### config.mk
export PLATFORM = asap7
export DESIGN_NAME = appx_div16_8_flat
export DESIGN_NICKNAME = d
export VERILOG_FILES = /design/src/rtl/appx_div16_8_pkg.sv /design/src/rtl/appx_div16_8_if.sv /design/src/rtl/appx_div16_8_step.sv /design/src/rtl/appx_div16_8.sv /design/src/flat_wrapper.sv
export SDC_FILE = /design/constraint.sdc
export NUM_CORES = 1
export LEC_CHECK = 0
export ABC_AREA = 0
export BUFFER_PORTS_ARGS = -buffer_cell BUFx2_ASAP7_75t_R
export CORE_MARGIN = 1
export CORE_UTILIZATION = 53
export CORNER = BC
export CTS_CLUSTER_DIAMETER = 10
export DETAILED_ROUTE_END_ITERATION = 16
export PLACE_DENSITY_LB_ADDON = 0.25
export SLEW_MARGIN = 5
export SYNTH_ARGS = -nofsm -noshare
export SYNTH_HDL_FRONTEND = slang
export SYNTH_SLANG_ARGS = --single-unit
export TNS_END_PERCENT = 1
### constraint.sdc
# times in ps, capacitances in fF
create_clock -name clk -period 220 [get_ports clk]
set_input_delay 22 -clock clk [delete_from_list [all_inputs] [get_ports clk]]
set_output_delay 22 -clock clk [all_outputs]
set_load 5 [all_outputs]
### src/rtl/appx_div16_8_pkg.sv
// Shared types and constants for the approximate-arithmetic divider slice.
// Holds the divider FSM encoding and the midpoint-compensation helper.
package appx_arith_pkg;
  localparam int QW = 8;
  localparam int MW = $clog2(QW);
  localparam int CW = $clog2(QW + 1);

  typedef enum logic [1:0] {IDLE, RUN, DONE} div_state_t;

  localparam logic [QW-1:0] Q_SAT = '1;
  localparam logic [QW-1:0] R_DZ  = '1;

  // Restore the skipped low quotient bits as their midpoint (0b100..0).
  function automatic logic [QW-1:0] midpoint_fix(input logic [QW-1:0] q,
                                                 input logic [MW-1:0] k);
    logic [QW-1:0] c;
    c = '0;
    if (k != '0) c[k - MW'(1)] = 1'b1;
    return (q << k) | c;
  endfunction
endpackage

### src/rtl/appx_div16_8_if.sv
// Operand/result bundle for the divider.
// Both sides follow valid/ready: a transfer happens on a rising edge where valid and ready are both high.
interface appx_div16_8_if;
  import appx_arith_pkg::*;
  logic              in_valid;
  logic              in_ready;
  logic [2*QW-1:0]   dat_in_a;
  logic [QW-1:0]     dat_in_b;
  logic [MW-1:0]     mask;
  logic              out_valid;
  logic              out_ready;
  logic [QW-1:0]     dat_o_q;
  logic [QW-1:0]     dat_o_r;
  logic              div_zero;
  logic              ovf;

  modport master (
    output in_valid, dat_in_a, dat_in_b, mask, out_ready,
    input  in_ready, out_valid, dat_o_q, dat_o_r, div_zero, ovf
  );

  modport slave (
    input  in_valid, dat_in_a, dat_in_b, mask, out_ready,
    output in_ready, out_valid, dat_o_q, dat_o_r, div_zero, ovf
  );
endinterface

### src/rtl/appx_div16_8_step.sv
// One combinational restoring-division iteration.
// The 8-bit subtract is enough because a successful step always leaves a result below b.
module appx_div_step
  import appx_arith_pkg::*;
(
  input  logic [QW-1:0] prem,
  input  logic          bit_in,
  input  logic [QW-1:0] b,
  output logic [QW-1:0] prem_nxt,
  output logic          qbit
);
  logic [QW:0] t;

  assign t        = {prem, bit_in};
  assign qbit     = (t >= {1'b0, b});
  assign prem_nxt = qbit ? (t[QW-1:0] - b) : t[QW-1:0];
endmodule

### src/rtl/appx_div16_8.sv
// Sequential 16/8 restoring divider with optional low-bit skipping (mask)
// and midpoint compensation of the skipped quotient bits.
module appx_div16_8
  import appx_arith_pkg::*;
(
  input  logic                 clk,
  input  logic                 rst,
  appx_div16_8_if.slave        bus,
  output div_state_t           state_dbg
);
  div_state_t      state, state_nxt;
  logic [QW-1:0]   b_r, prem, sh, q_run;
  logic [MW-1:0]   k_r;
  logic [CW-1:0]   cnt;
  logic [QW-1:0]   q_o, r_o;
  logic            dz_o, ovf_o;
  logic [QW-1:0]   step_prem;
  logic            step_qbit;
  logic            accept;
  logic [QW-1:0]   hi, lo;

  assign hi     = bus.dat_in_a[2*QW-1:QW];
  assign lo     = bus.dat_in_a[QW-1:0];
  assign accept = bus.in_valid && bus.in_ready;

  assign bus.in_ready  = (state == IDLE) && !rst;
  assign bus.out_valid = (state == DONE);
  assign bus.dat_o_q   = q_o;
  assign bus.dat_o_r   = r_o;
  assign bus.div_zero  = dz_o;
  assign bus.ovf       = ovf_o;
  assign state_dbg     = state;

  appx_div_step u_step (
    .prem     (prem),
    .bit_in   (sh[QW-1]),
    .b        (b_r),
    .prem_nxt (step_prem),
    .qbit     (step_qbit)
  );

  always_ff @(posedge clk) begin
    if (rst) state <= IDLE;
    else     state <= state_nxt;
  end

  always_comb begin
    state_nxt = state;
    case (state)
      IDLE: if (accept) begin
        if (bus.dat_in_b == '0 || hi >= bus.dat_in_b) state_nxt = DONE;
        else                                          state_nxt = RUN;
      end
      RUN:  if (cnt == CW'(1)) state_nxt = DONE;
      DONE: if (bus.out_ready) state_nxt = IDLE;
      default: state_nxt = IDLE;
    endcase
  end

  // Operands, iteration state and result registers; k is captured at accept.
  always_ff @(posedge clk) begin
    if (rst) begin
      b_r   <= '0;
      prem  <= '0;
      sh    <= '0;
      q_run <= '0;
      k_r   <= '0;
      cnt   <= '0;
      q_o   <= '0;
      r_o   <= '0;
      dz_o  <= 1'b0;
      ovf_o <= 1'b0;
    end else begin
      case (state)
        IDLE: if (accept) begin
          k_r   <= bus.mask;
          cnt   <= CW'(QW) - CW'(bus.mask);
          b_r   <= bus.dat_in_b;
          prem  <= hi;
          sh    <= lo;
          q_run <= '0;
          if (bus.dat_in_b == '0) begin
            q_o   <= Q_SAT;
            r_o   <= R_DZ;
            dz_o  <= 1'b1;
            ovf_o <= 1'b0;
          end else if (hi >= bus.dat_in_b) begin
            q_o   <= Q_SAT;
            r_o   <= '0;
            dz_o  <= 1'b0;
            ovf_o <= 1'b1;
          end else begin
            dz_o  <= 1'b0;
            ovf_o <= 1'b0;
          end
        end
        RUN: begin
          prem  <= step_prem;
          sh    <= sh << 1;
          q_run <= {q_run[QW-2:0], step_qbit};
          cnt   <= cnt - CW'(1);
          if (cnt == CW'(1)) begin
            q_o <= midpoint_fix({q_run[QW-2:0], step_qbit}, k_r);
            r_o <= step_prem;
          end
        end
        default: ;
      endcase
    end
  end
endmodule

### src/flat_wrapper.sv
// flat-port wrapper written by rule: the top's interface ports become plain ports
module appx_div16_8_flat import appx_arith_pkg::*;
  (clk, rst, state_dbg, bus_in_valid, bus_dat_in_a, bus_dat_in_b, bus_mask, bus_out_ready, bus_in_ready, bus_out_valid, bus_dat_o_q, bus_dat_o_r, bus_div_zero, bus_ovf);
  appx_div16_8_if bus_i ();
  input  logic clk;
  input  logic rst;
  output div_state_t state_dbg;
  input wire logic [$bits(bus_i.in_valid)-1:0] bus_in_valid;
  input wire logic [$bits(bus_i.dat_in_a)-1:0] bus_dat_in_a;
  input wire logic [$bits(bus_i.dat_in_b)-1:0] bus_dat_in_b;
  input wire logic [$bits(bus_i.mask)-1:0] bus_mask;
  input wire logic [$bits(bus_i.out_ready)-1:0] bus_out_ready;
  output wire logic [$bits(bus_i.in_ready)-1:0] bus_in_ready;
  output wire logic [$bits(bus_i.out_valid)-1:0] bus_out_valid;
  output wire logic [$bits(bus_i.dat_o_q)-1:0] bus_dat_o_q;
  output wire logic [$bits(bus_i.dat_o_r)-1:0] bus_dat_o_r;
  output wire logic [$bits(bus_i.div_zero)-1:0] bus_div_zero;
  output wire logic [$bits(bus_i.ovf)-1:0] bus_ovf;
  assign bus_i.in_valid = bus_in_valid;
  assign bus_i.dat_in_a = bus_dat_in_a;
  assign bus_i.dat_in_b = bus_dat_in_b;
  assign bus_i.mask = bus_mask;
  assign bus_i.out_ready = bus_out_ready;
  assign bus_in_ready = bus_i.in_ready;
  assign bus_out_valid = bus_i.out_valid;
  assign bus_dat_o_q = bus_i.dat_o_q;
  assign bus_dat_o_r = bus_i.dat_o_r;
  assign bus_div_zero = bus_i.div_zero;
  assign bus_ovf = bus_i.ovf;
  appx_div16_8 u_core (.clk(clk), .rst(rst), .bus(bus_i), .state_dbg(state_dbg));
endmodule
-- Word level (Yosys, flattened, before mapping)
Cells that the tools add are included.
Widths: inputs -> output; s select.
- input port bits: 31
- bits in registers: 58
- output and inout port bits: 22
- logic and storage cells: 74
- muxes and demuxes: 33
- add/subtract/negate cells: 4
- reduce and logical (&&, ||, !) cells: 13
- $lt $le $gt $ge: 4
- bitwise logic cells: 1
- equality and inequality tests: 7
- shift-type cells: 1
- operators by type and width (kind ; count):
    $mux 8 ; 15
    $pmux 8 s2 ; 4
    $pmux 7 s2 ; 1
    $ge 9x8->1 ; 1
    $ge 8x8->1 ; 1
    $logic_not 8->1 ; 1
    $mux 2 ; 4
    $or 8x8->8 ; 1
    $pmux 4 s2 ; 1
    $shl 8x3->8 ; 1
    $sub 8x8->8 ; 1
    $mux 7 ; 1
    $pmux 2 s3 ; 1
    $eq 4x1->1 const B ; 1
    $lt 3x4->1 const B ; 1
    $mux 1 ; 4
    $mux 4 ; 1
    $ne 2x1->1 const B ; 2
    $reduce_and 2->1 ; 2
    $reduce_and 4->1 ; 1
    $sub 4x1->4 const B ; 1
    $sub 4x3->4 const A ; 1
    $demux 1 s3 ; 1
    $ge 3x1->1 const B ; 1
    12 further kinds ; 14

-- Longest topological paths before layout
Gate-level depths: netlist (run 1).
- word-level depth: 12
- gate-level depth with buffers: 10
- depth with buffers taken out: 10

-- Cells and area by module
Synthesis (run 1) repeated with hierarchy kept, for this count alone.
- cell total of the unflattened synthesis: 439
- area, all modules: 54.092 um^2
- modules (own cells, without submodules) (module ; seq. area each (um^2) ; area each (um^2) ; instances ; cells an instance):
    appx_div16_8 ; 16.913 ; 46.321 ; 1 ; 368
    appx_div_step ; 0.000 ; 7.771 ; 1 ; 71

-- Worst setup path after synthesis (run 1)
OpenSTA, ideal clock, no wires.
- path kind: register to register
- from: register u_core.b_r[5]
- to: register u_core.r_o[3], in the netlist u_core.bus.dat_o_r[3]
- required time: 204.8 ps
- setup time: 15.2 ps
- arrival: 234.9 ps
- buffers on the path: 2
- stages on the path, launching flop included: 10
- path slack: -30.0 ps
- clock period less this slack: 250.0 ps
- cells stage by stage: DFFHQNx1 -> BUFx6f -> XNOR2x1 -> AND3x2 -> AND5x2 -> AOI211x1 -> OAI21x1 -> BUFx6f -> AND4x1 -> OA31x2
- word-level cells in the longest chain between the ends: 4
- RTL lines (item ; line ; text):
    from (decl) ; appx_div16_8.sv:12 ; logic [QW-1:0] b_r, prem, sh, q_run;
    from (signal assigned) ; appx_div16_8.sv:78 ; b_r <= bus.dat_in_b;
    $ge 9x8->1 ; appx_div16_8_step.sv:15 ; assign qbit = (t >= {1'b0, b});
    $mux 8 ; appx_div16_8_step.sv:16 ; assign prem_nxt = qbit ? (t[QW-1:0] - b) : t[QW-1:0];
    $mux 8 ; appx_div16_8.sv:102 ; if (cnt == CW'(1)) begin
    $pmux 8 s2 ; appx_div16_8.sv:74 ; case (state)
    to (signal assigned) ; appx_div16_8.sv:104 ; r_o <= step_prem;
    to (decl) ; appx_div16_8.sv:15 ; logic [QW-1:0] q_o, r_o;
No other way between the ends. The select of a mux whose other input is x is not followed.
A chain may end at the register's enable or synchronous reset.

-- Final worst setup path (run 1)
- from: register u_core.prem[5]
- to: register u_core.r_o[1], in the netlist u_core.bus.dat_o_r[1]
- word-level cells in the longest chain between the ends: 4
- RTL lines (item ; line ; text):
    from (decl) ; appx_div16_8.sv:12 ;
    from (signal assigned) ; appx_div16_8.sv:79 ; prem <= hi;
    from (signal assigned) ; appx_div16_8.sv:98 ; prem <= step_prem;
    $ge 9x8->1 ; appx_div16_8_step.sv:15 ;
    $mux 8 ; appx_div16_8_step.sv:16 ;
    $mux 8 ; appx_div16_8.sv:102 ;
    $pmux 8 s2 ; appx_div16_8.sv:74 ;
No other way between the ends. The select of a mux whose other input is x is not followed.

==> results of run 1 <==
[critical path, cell delays in order (launching register included)]
cell and delay (ps):
DFFHQNx1_ASAP7_75t_R 47, XNOR2x2_ASAP7_75t_R 26, AND3x4_ASAP7_75t_R 20, AND5x2_ASAP7_75t_R 22, AOI211x1_ASAP7_75t_R 26, BUFx3_ASAP7_75t_R 26
OA211x2_ASAP7_75t_R 27, AO21x1_ASAP7_75t_R 18, OA211x2_ASAP7_75t_R 22
[layer usage]
metal / track usage (%) / vias up / routed length (microns)
M7: 0 / - / 0
M6: 0 / 0 / 0
M3: 19.9 / 237 / 569
M2: 22.6 / 2300 / 463
M1: - / 1740 / -
M5: 3.20 / 0 / 33
M4: 2.23 / 42 / 100
[sequential cells by signal, indices dropped and copies added, names as in the netlist]
signal	cells
u_core.cnt	4
u_core.q_run	7
u_core.bus.ovf	1
u_core.b_r	8
u_core.state_dbg	2
u_core.prem	8
u_core.sh	8
u_core.k_r	3
u_core.bus.dat_o_q	8
u_core.bus.div_zero	1
u_core.bus.dat_o_r	8
[repair_timing]
item                       in CTS  in global routing
pin swaps                      12                  6
cloned                          1                  0
setup endpoints to repair      21                 23
hold endpoints to repair       12                  5
setup buffers                   7                  2
resized for setup               1                  1
hold buffers                   12                  5
[kinds of logic (layout without fill, tap and decap cells)]
| logic type | Yosys count | count (layout) | share of synthesized area [%] |
|---|---|---|---|
| compound gates | 153 | 154 | 35.8 |
| xor+xnor | 14 | 14 | 4.16 |
| fa+ha+maj | 3 | 3 | 0.858 |
| buf+inv | 95 | 209 | 9.44 |
| simple gates | 111 | 111 | 18.6 |
| flops | 58 | 58 | 31.1 |
[through the flow]
step	hold WS (ps)	util, %
4_1_cts	0.228	65.6
3_5_place_dp	39.4	61.8
3_3_place_gp	39.4	61.8
2_1_floorplan	25.6	-
5_1_grt	0.140	66.1
6_report	2.42	66.1
[worst min path at each step]
stage               cells past startpoint                         end                       from
floorplan                               1  u_core.b_r[5]$_SDFFE_PP0P_            bus_dat_in_b[5]
global placement                        1   u_core.sh[1]$_SDFFE_PP0P_  u_core.sh[1]$_SDFFE_PP0P_
detailed placement                      1   u_core.sh[3]$_SDFFE_PP0P_  u_core.sh[3]$_SDFFE_PP0P_
finish                                  3  u_core.b_r[4]$_SDFFE_PP0P_            bus_dat_in_b[4]
CTS                                     3   u_core.sh[0]$_SDFFE_PP0P_            bus_dat_in_a[0]
global route                            3  u_core.b_r[2]$_SDFFE_PP0P_            bus_dat_in_b[2]
[report_power, final]
part	switching, uW	leakage (uW)	internal, uW
clock network	158	0.00170	221
registers	36.9	0.00944	460
logic	294	0.0317	310
total	488	0.0429	992
[synth_stat cells, types with 2 or more instances]
| master | n | area share [%] |
|---|---|---|
| AOI211x1_ASAP7_75t_R | 12 | 3.9 |
| MAJx2_ASAP7_75t_R | 2 | 0.48 |
| AOI22x1_ASAP7_75t_R | 4 | 1.1 |
| AO22x1_ASAP7_75t_R | 5 | 1.2 |
| XOR2x2_ASAP7_75t_R | 3 | 0.89 |
| XNOR2x2_ASAP7_75t_R | 10 | 3.0 |
| BUFx6f_ASAP7_75t_R | 2 | 0.54 |
| AND4x1_ASAP7_75t_R | 6 | 1.1 |
| AOI221x1_ASAP7_75t_R | 6 | 2.3 |
| AND2x2_ASAP7_75t_R | 26 | 4.2 |
| OA31x2_ASAP7_75t_R | 7 | 2.8 |
| NOR2x1_ASAP7_75t_R | 9 | 1.4 |
| OR2x2_ASAP7_75t_R | 7 | 1.1 |
| AO21x1_ASAP7_75t_R | 32 | 5.2 |
| BUFx3_ASAP7_75t_R | 2 | 0.32 |
| AND3x1_ASAP7_75t_R | 11 | 1.8 |
| OA21x2_ASAP7_75t_R | 21 | 3.9 |
| AO221x2_ASAP7_75t_R | 3 | 0.89 |
| OR3x1_ASAP7_75t_R | 16 | 2.6 |
| OR4x1_ASAP7_75t_R | 2 | 0.38 |
| OAI22x1_ASAP7_75t_R | 7 | 1.9 |
| AO32x1_ASAP7_75t_R | 4 | 0.86 |
| INVx1_ASAP7_75t_R | 67 | 5.4 |
| DFFHQNx1_ASAP7_75t_R | 58 | 31 |
| AOI21x1_ASAP7_75t_R | 9 | 1.9 |
| NAND2x1_ASAP7_75t_R | 30 | 4.8 |
| AO221x1_ASAP7_75t_R | 5 | 1.3 |
| OAI21x1_ASAP7_75t_R | 3 | 0.64 |
| OA211x2_ASAP7_75t_R | 30 | 6.4 |
| OA22x2_ASAP7_75t_R | 4 | 1.1 |
| BUFx2_ASAP7_75t_R | 23 | 3.1 |
[final cells by class]
| class | instances | area, sq um |
|---|---|---|
| clock buffers | 15 | 1.94 |
| clock inverters | 1 | 0.102 |
| fillers | 547 | 34.2 |
| inverters | 68 | 3.00 |
| multi-input cells | 282 | 32.5 |
| flip-flops and latches | 58 | 16.9 |
| well taps | 74 | 2.16 |
| repair buffers | 125 | 10.0 |
[placed cells by master (no fill, tap or decap), drive strengths merged, types with 7 or more instances in the layout]
| cell type | count |
|---|---|
| NOR2 | 9 |
| BUF | 140 |
| OR2 | 7 |
| XNOR2 | 11 |
| OA211 | 30 |
| AOI211 | 12 |
| OA31 | 7 |
| AOI21 | 9 |
| OAI22 | 7 |
| NAND2 | 30 |
| AND2 | 27 |
| OR3 | 16 |
| AND3 | 12 |
| AO221 | 8 |
| INV | 69 |
| DFFHQN | 58 |
| AO21 | 32 |
| OA21 | 21 |
==> impl_summary.md, run 1 <==
Outcome
The flow ran to the end, but the final reports show violations. The checks that failed: negative setup slack.

Critical path
The length in cells of the worst reg-to-reg path is 8. The worst setup path is launched from a register. The sort of element at the end of the critical path is a register. Data on the critical path arrives at its endpoint at 280 ps. The critical path endpoint is u_core.bus.dat_o_r[1]$_SDFFE_PP0P_. In this run the critical register-to-register path is launched from u_core.prem[5]$_SDFFE_PP0P_. The startpoint of the most critical setup path is u_core.prem[5]$_SDFFE_PP0P_.

The largest fanout on the critical path is 6. The worst setup path category is register to register. The terminus of the critical flop-to-flop path is u_core.bus.dat_o_r[1]$_SDFFE_PP0P_.

The required time of the critical path is ~270 ps. The setup slack of the worst register-to-register path is -15 ps.

CTS
The maximum buffer depth of the clock tree is 2. The clock transition at the registers of the reported paths is 23 ps. The total number of H-tree levels is 3. Counting the buffers created by CTS gives 9.

The number of clock sinks is 58. The root buffer selected by CTS is BUFx2_ASAP7_75t_R. The TritonCTS clock tree is done. At the later pin of the worst-skew pair, clock insertion delay measures roughly 46 ps.

Synthesis
The net count after synthesis is 466. The number of storage elements in the synthesis netlist is 58. Summing every instance area after synthesis gives 54.4 sq um. The flip-flop cell with the highest count after synthesis is DFFHQNx1_ASAP7_75t_R. The distinct cell type count after synthesis is 39. For this run, the number of Yosys warnings is 1.

For this run, asynchronously set or reset flops after synthesis account for 0%. The instance count of the mapped netlist is between 400 and 500. The proportion of synthesized chip area in sequential cells is 31.1%. Averaged over all synthesized cells, the footprint is 0.125 sq um.

Layout
The post-layout instance area is 66.7 sq um. The antenna diode count is 0. After the last flow step, the layout net total stands at 576. The area growth from synthesis to final layout is 22.7%. In the final layout, the share of cells above drive strength 1 is 47.4%. The count of cells in the finished layout, fillers not included, comes to 623.

Detailed routing
After detailed routing, the average wire length per cell comes to 1.87 microns. Summing over every cut layer, the via total after detailed routing is 4,319. The detailed-route wire length is 1170 microns. The detail route stage leaves a number of antenna-violating nets equal to 0. The remaining routing DRC violations is 0. The first routing iteration left 100 violations. The iteration count of the initial detailed-routing pass is 4. The via-per-instance ratio is 6.93.

Worst hold path
The worst min-delay path category is input pin to register.

Timing
Summed over all failing endpoints, the final setup total negative slack is -185 ps. The hold violation total from the final report is 0. The final setup skew is 3.70 ps. The final-report max-slew violation count is 0. Once routing completed, OpenROAD measured the worst setup slack at -14.7 ps. The time the final worst path needs with I/O delays and setup is 235 ps.

The share of the cycle needed by the critical path after routing is 107%. The highest attainable clock frequency is 4.26 GHz. The slew of the pin with the lowest slew margin is 88.2 ps. Setup violations remaining at the end of the flow were counted as 21. Setup repair after global routing could not meet its margin everywhere. The worst slew margin relative to its limit is between 70% and 80%.

Die
53 I/O pins were placed. The chip height is 12.1 microns. The floorplan step defined a die boundary enclosing 147 sq um. The starting utilization of the core area is 53.9%. The core region is 101 sq um. The die extent in x is 12.1 microns. The row count is 37.

Job
Max-cap violations in this run came to 0.

Power and ir drop
The overall power of the completed layout is about 1500 uW. For this design the static power due to leakage is 0.0429 uW. The maximum ir drop on the vdd rail is roughly 7300 uV. The power density relative to cell area is approximately 22,000 nW/um^2.

Global route
The overflow left after global routing is 0. The number of global-route vias before repair is 4,035. The first global-routing pass estimated 1890 microns of wire. Entering global routing, the biggest net connects 40 pins. The total track usage is 9.86%.

Place
The congestion estimate from routability-driven global placement came to 0.578. The detailed placement HPWL is about 840 microns. In this run the cell area measured after placement is 62.4 sq um.

Port buffering added 52 buffers. Timing analysis after detailed placement gives a worst setup slack of -15.6 ps. In this run, placement finished with an instance count of 580.
No activity file was read; power rests on OpenSTA's default activity.
==> inputs of run 2 (changes only) <==
CORE_UTILIZATION = 31   (was 53)
==> run 2 against run 1 <==
  * The flow still finishes with violations (negative setup slack)
  * Hold slack about the same
  * Count of clock-buffer cells in the layout decreased by 4
  * Core utilization is 27 points lower
  * Critical path type unchanged
==> impl_summary.md, run 2 (same netlist as run 1, synthesis figures left out) <==
Detailed routing
The detailed-route wire length is 1210 microns (+3.6%). The routed length per placed instance came to 1.90 microns (+1.6%). The number of antenna-violating nets in the routed design is 0 (unchanged). The via-per-instance ratio was 6.62 (-4.5%). The number of design-rule violations left by the first detailed-router iteration came to 87 (-13%). The remaining routing DRC violations is 0 (unchanged). The detailed-route via count is 4,204 (-2.7%).

The iteration count of the initial detailed-routing pass is 3 (-1).

Critical path
The most repeated library cell on the critical path is INVx1_ASAP7_75t_R. The worst setup path category is register to register. The required time of the critical path is 253 ps (-12 ps).

The largest individual stage delay along the critical path comes from the cell DFFHQNx1_ASAP7_75t_R. Traced cell by cell, the critical path runs through INVx1 -> AND2x2 -> FAx1 -> INVx1 -> MAJx2 -> AO221x1 -> NAND2x1 -> XNOR2x2 -> AO221x2 -> AOI221x1. The arrival time at the worst endpoint is 261 ps (-19 ps).

STA classifies the critical path endpoint as a register. The peak per-stage delay on the critical path is 40 ps (-7 ps). The length in cells of the worst reg-to-reg path is 10 (+2). The worst setup path is launched from a register. The largest fanout on the critical path is 2 (-4).

Global route
The number of global-route vias before repair is 3,943 (-2.3%). The overflow left after global routing came to 0 (unchanged). The maximum number of pins on one net before global-route repair is 40 (unchanged). The wire length of the first global-routing pass came to 1940 microns (+2.4%).

The total track usage is 6.61% (-3.2 points).

Layout
In the layout the commonest cells are BUFx2_ASAP7_75t_R, INVx1_ASAP7_75t_R, DFFHQNx1_ASAP7_75t_R. The layout net count came to 566 (-1.7%). The final design utilization is 38.8% (-27 points).

The proportion of layout cells with a drive suffix above 1 is 47.1% (-0.23 points). Leaving out fill and tap cells, the most frequent cell in the layout is BUFx2_ASAP7_75t_R. The multi-input logic area is 32.5 sq um (-0.13%).

The antenna diode count came to 0 (unchanged). Relative to the synthesized area, the layout overhead comes to 21.9%. The post-layout instance area is 66.3 sq um (-0.61%). The number of fill cells in the layout is 850 (+55%). The total area of sequential cells is 16.9 sq um (about the same).

CTS
The source-to-sink clock delay at the later pin of the worst-skew pair is 47 ps (about the same). The clock transition at the registers of the reported paths is 17 ps (-6 ps). The maximum buffer depth of the clock tree was 2 (unchanged). The clock buffer count from CTS was 9 (unchanged). TritonCTS built the clock tree.

The total number of H-tree levels is 3 (unchanged). The tree is rooted in a BUFx4_ASAP7_75t_R. The number of clock sinks came to 58 (unchanged).

Place
The post-placement setup slack is -9.54 ps (+6.09 ps). The routability congestion estimate was 0.541 (-6.5%). The number of input and output port buffers inserted is 52 (unchanged). The detailed placement HPWL is 901 microns (+6.8%). The instance area at placement is 62.7 sq um (+0.47%).

Die
The row count came to 48 (+30%). The die footprint came to 232 sq um (+58%). The die extent in x came to 15.2 microns (+26%). The starting utilization of the core area is 31.8% (-22 points).

The number of top-level design ports was 53 (unchanged). The core outline area is 171 sq um (+69%). The chip height is 15.2 microns (+26%).

Worst hold path
The worst hold path depth came to 3 (unchanged). In this run the worst hold path is classified as input pin to register.

Job
The max capacitance violation total is 0 (unchanged).

Power and ir drop
The part of the power in the clock network is 24.3% (-1.3 points). The portion of total power attributed to combinational logic is 40.6% (-0.2 points). The internal power was 930 uW (-6.2%). The static leakage power is 0.0419 uW (-2.3%). The sequential fraction of design power came to 35.1% (+1.5 points). The maximum ir drop on the vdd rail is 4600 uV (-37%).

The net switching power of the design was 491 uW (+0.55%). The power density relative to cell area is 21,400 nW/um^2 (-3.4%). The switching fraction of total power is 34.6% (+1.6 points).

Timing
The highest attainable clock frequency came to 4.40 GHz (+3.3%). The time the final worst path needs with I/O delays and setup is 227 ps (-7.44 ps). Setup repair after global routing could not meet its margin everywhere. The final setup skew came to 3.08 ps (-0.616 ps). The setup violation total in the final timing report is 6 (-71%).

The worst slew margin relative to its limit is 72.4% (about the same). The share of the cycle needed by the critical path after routing is 103% (-3.4 points). The slew of the pin with the lowest slew margin came to 88.4 ps (+0.197 ps). The final-report max-slew violation count is 0 (unchanged). The hold violation total from the final report is 0 (unchanged). The post-layout worst setup margin came to -7.23 ps (+7.44 ps).

Outcome
The final reports fail on negative setup slack. The flow ran to the end, but the final reports show violations.
run 2: cell count changes in the layout (fill, tap and decap cells not counted), moves of 3 or more:
cell	delta
BUFx2_ASAP7_75t_R	-11
BUFx3_ASAP7_75t_R	-9
BUFx4_ASAP7_75t_R	+9
INVx3_ASAP7_75t_R	+3
run 2: timing repair:
action | 4_1_cts | 5_1_grt
setup buffers | 4 | 0
endpoints found under the hold margin | 13 | 3
endpoints found under the setup margin | 17 | 21
resized for setup | 1 | 4
hold buffers | 14 | 3
pin swaps | 5 | 5
run 2: power by group through the flow:
stage	logic (uW)	registers, uW	clock network (uW)
finish	577	499	345
global route	603	502	361
CTS	577	499	348
detailed placement	561	514	0
global placement	561	514	0
floorplan	430	511	0
run 2: per-stage QoR:
| step | total power, uW | hold slack, ps | setup TNS, ps | std cells |
|---|---|---|---|---|
| after global routing | 1470 | 0.447 | -113 | 635 |
| after floorplan | 941 | 25.6 | -311 | 434 |
| final | 1420 | 2.43 | -19.2 | 635 |
| after global placement | 1070 | 39.5 | -79.1 | 598 |
| after detailed placement | 1070 | 39.4 | -82.1 | 598 |
| after CTS | 1420 | 0.0627 | -18.6 | 632 |
run 2: path summary, 6_finish.rpt:
check | from | slack [ps] | end
setup / recovery | u_core.b_r[0]$_SDFFE_PP0P_ | -7 | u_core.bus.dat_o_r[6]$_SDFFE_PP0P_
hold / removal | bus_dat_in_b[1] | 2 | u_core.b_r[1]$_SDFFE_PP0P_
setup reg to reg | u_core.b_r[0]$_SDFFE_PP0P_ | -7 | u_core.bus.dat_o_r[6]$_SDFFE_PP0P_
hold reg to reg | u_core.sh[5]$_SDFFE_PP0P_ | 40 | u_core.sh[5]$_SDFFE_PP0P_
run 2: cell type report:
class	count	area share, %
multi-input cells	281	49.0
clock buffers	11	2.09
clock inverters	5	0.638
flip-flops and latches	58	25.5
repair buffers	116	14.0
well taps	96	4.22
inverters	68	4.53
run 2: worst max-delay path, delay by kind of cell, from the launching register on:
family | cells | cell delay, ps
compound gates | 3 | 61
xor+xnor | 1 | 25
fa+ha+maj | 2 | 42
buf+inv | 2 | 19
flops | 1 | 40
simple gates | 2 | 26
run 2: routing by layer:
metal	up-vias	track usage, %	routed length [microns]
M7	-	0	0
M6	0	0	0
M5	0	1.84	38
M4	44	2.42	78
M3	166	12.9	586
M2	2276	15.1	505
M1	1718	-	-
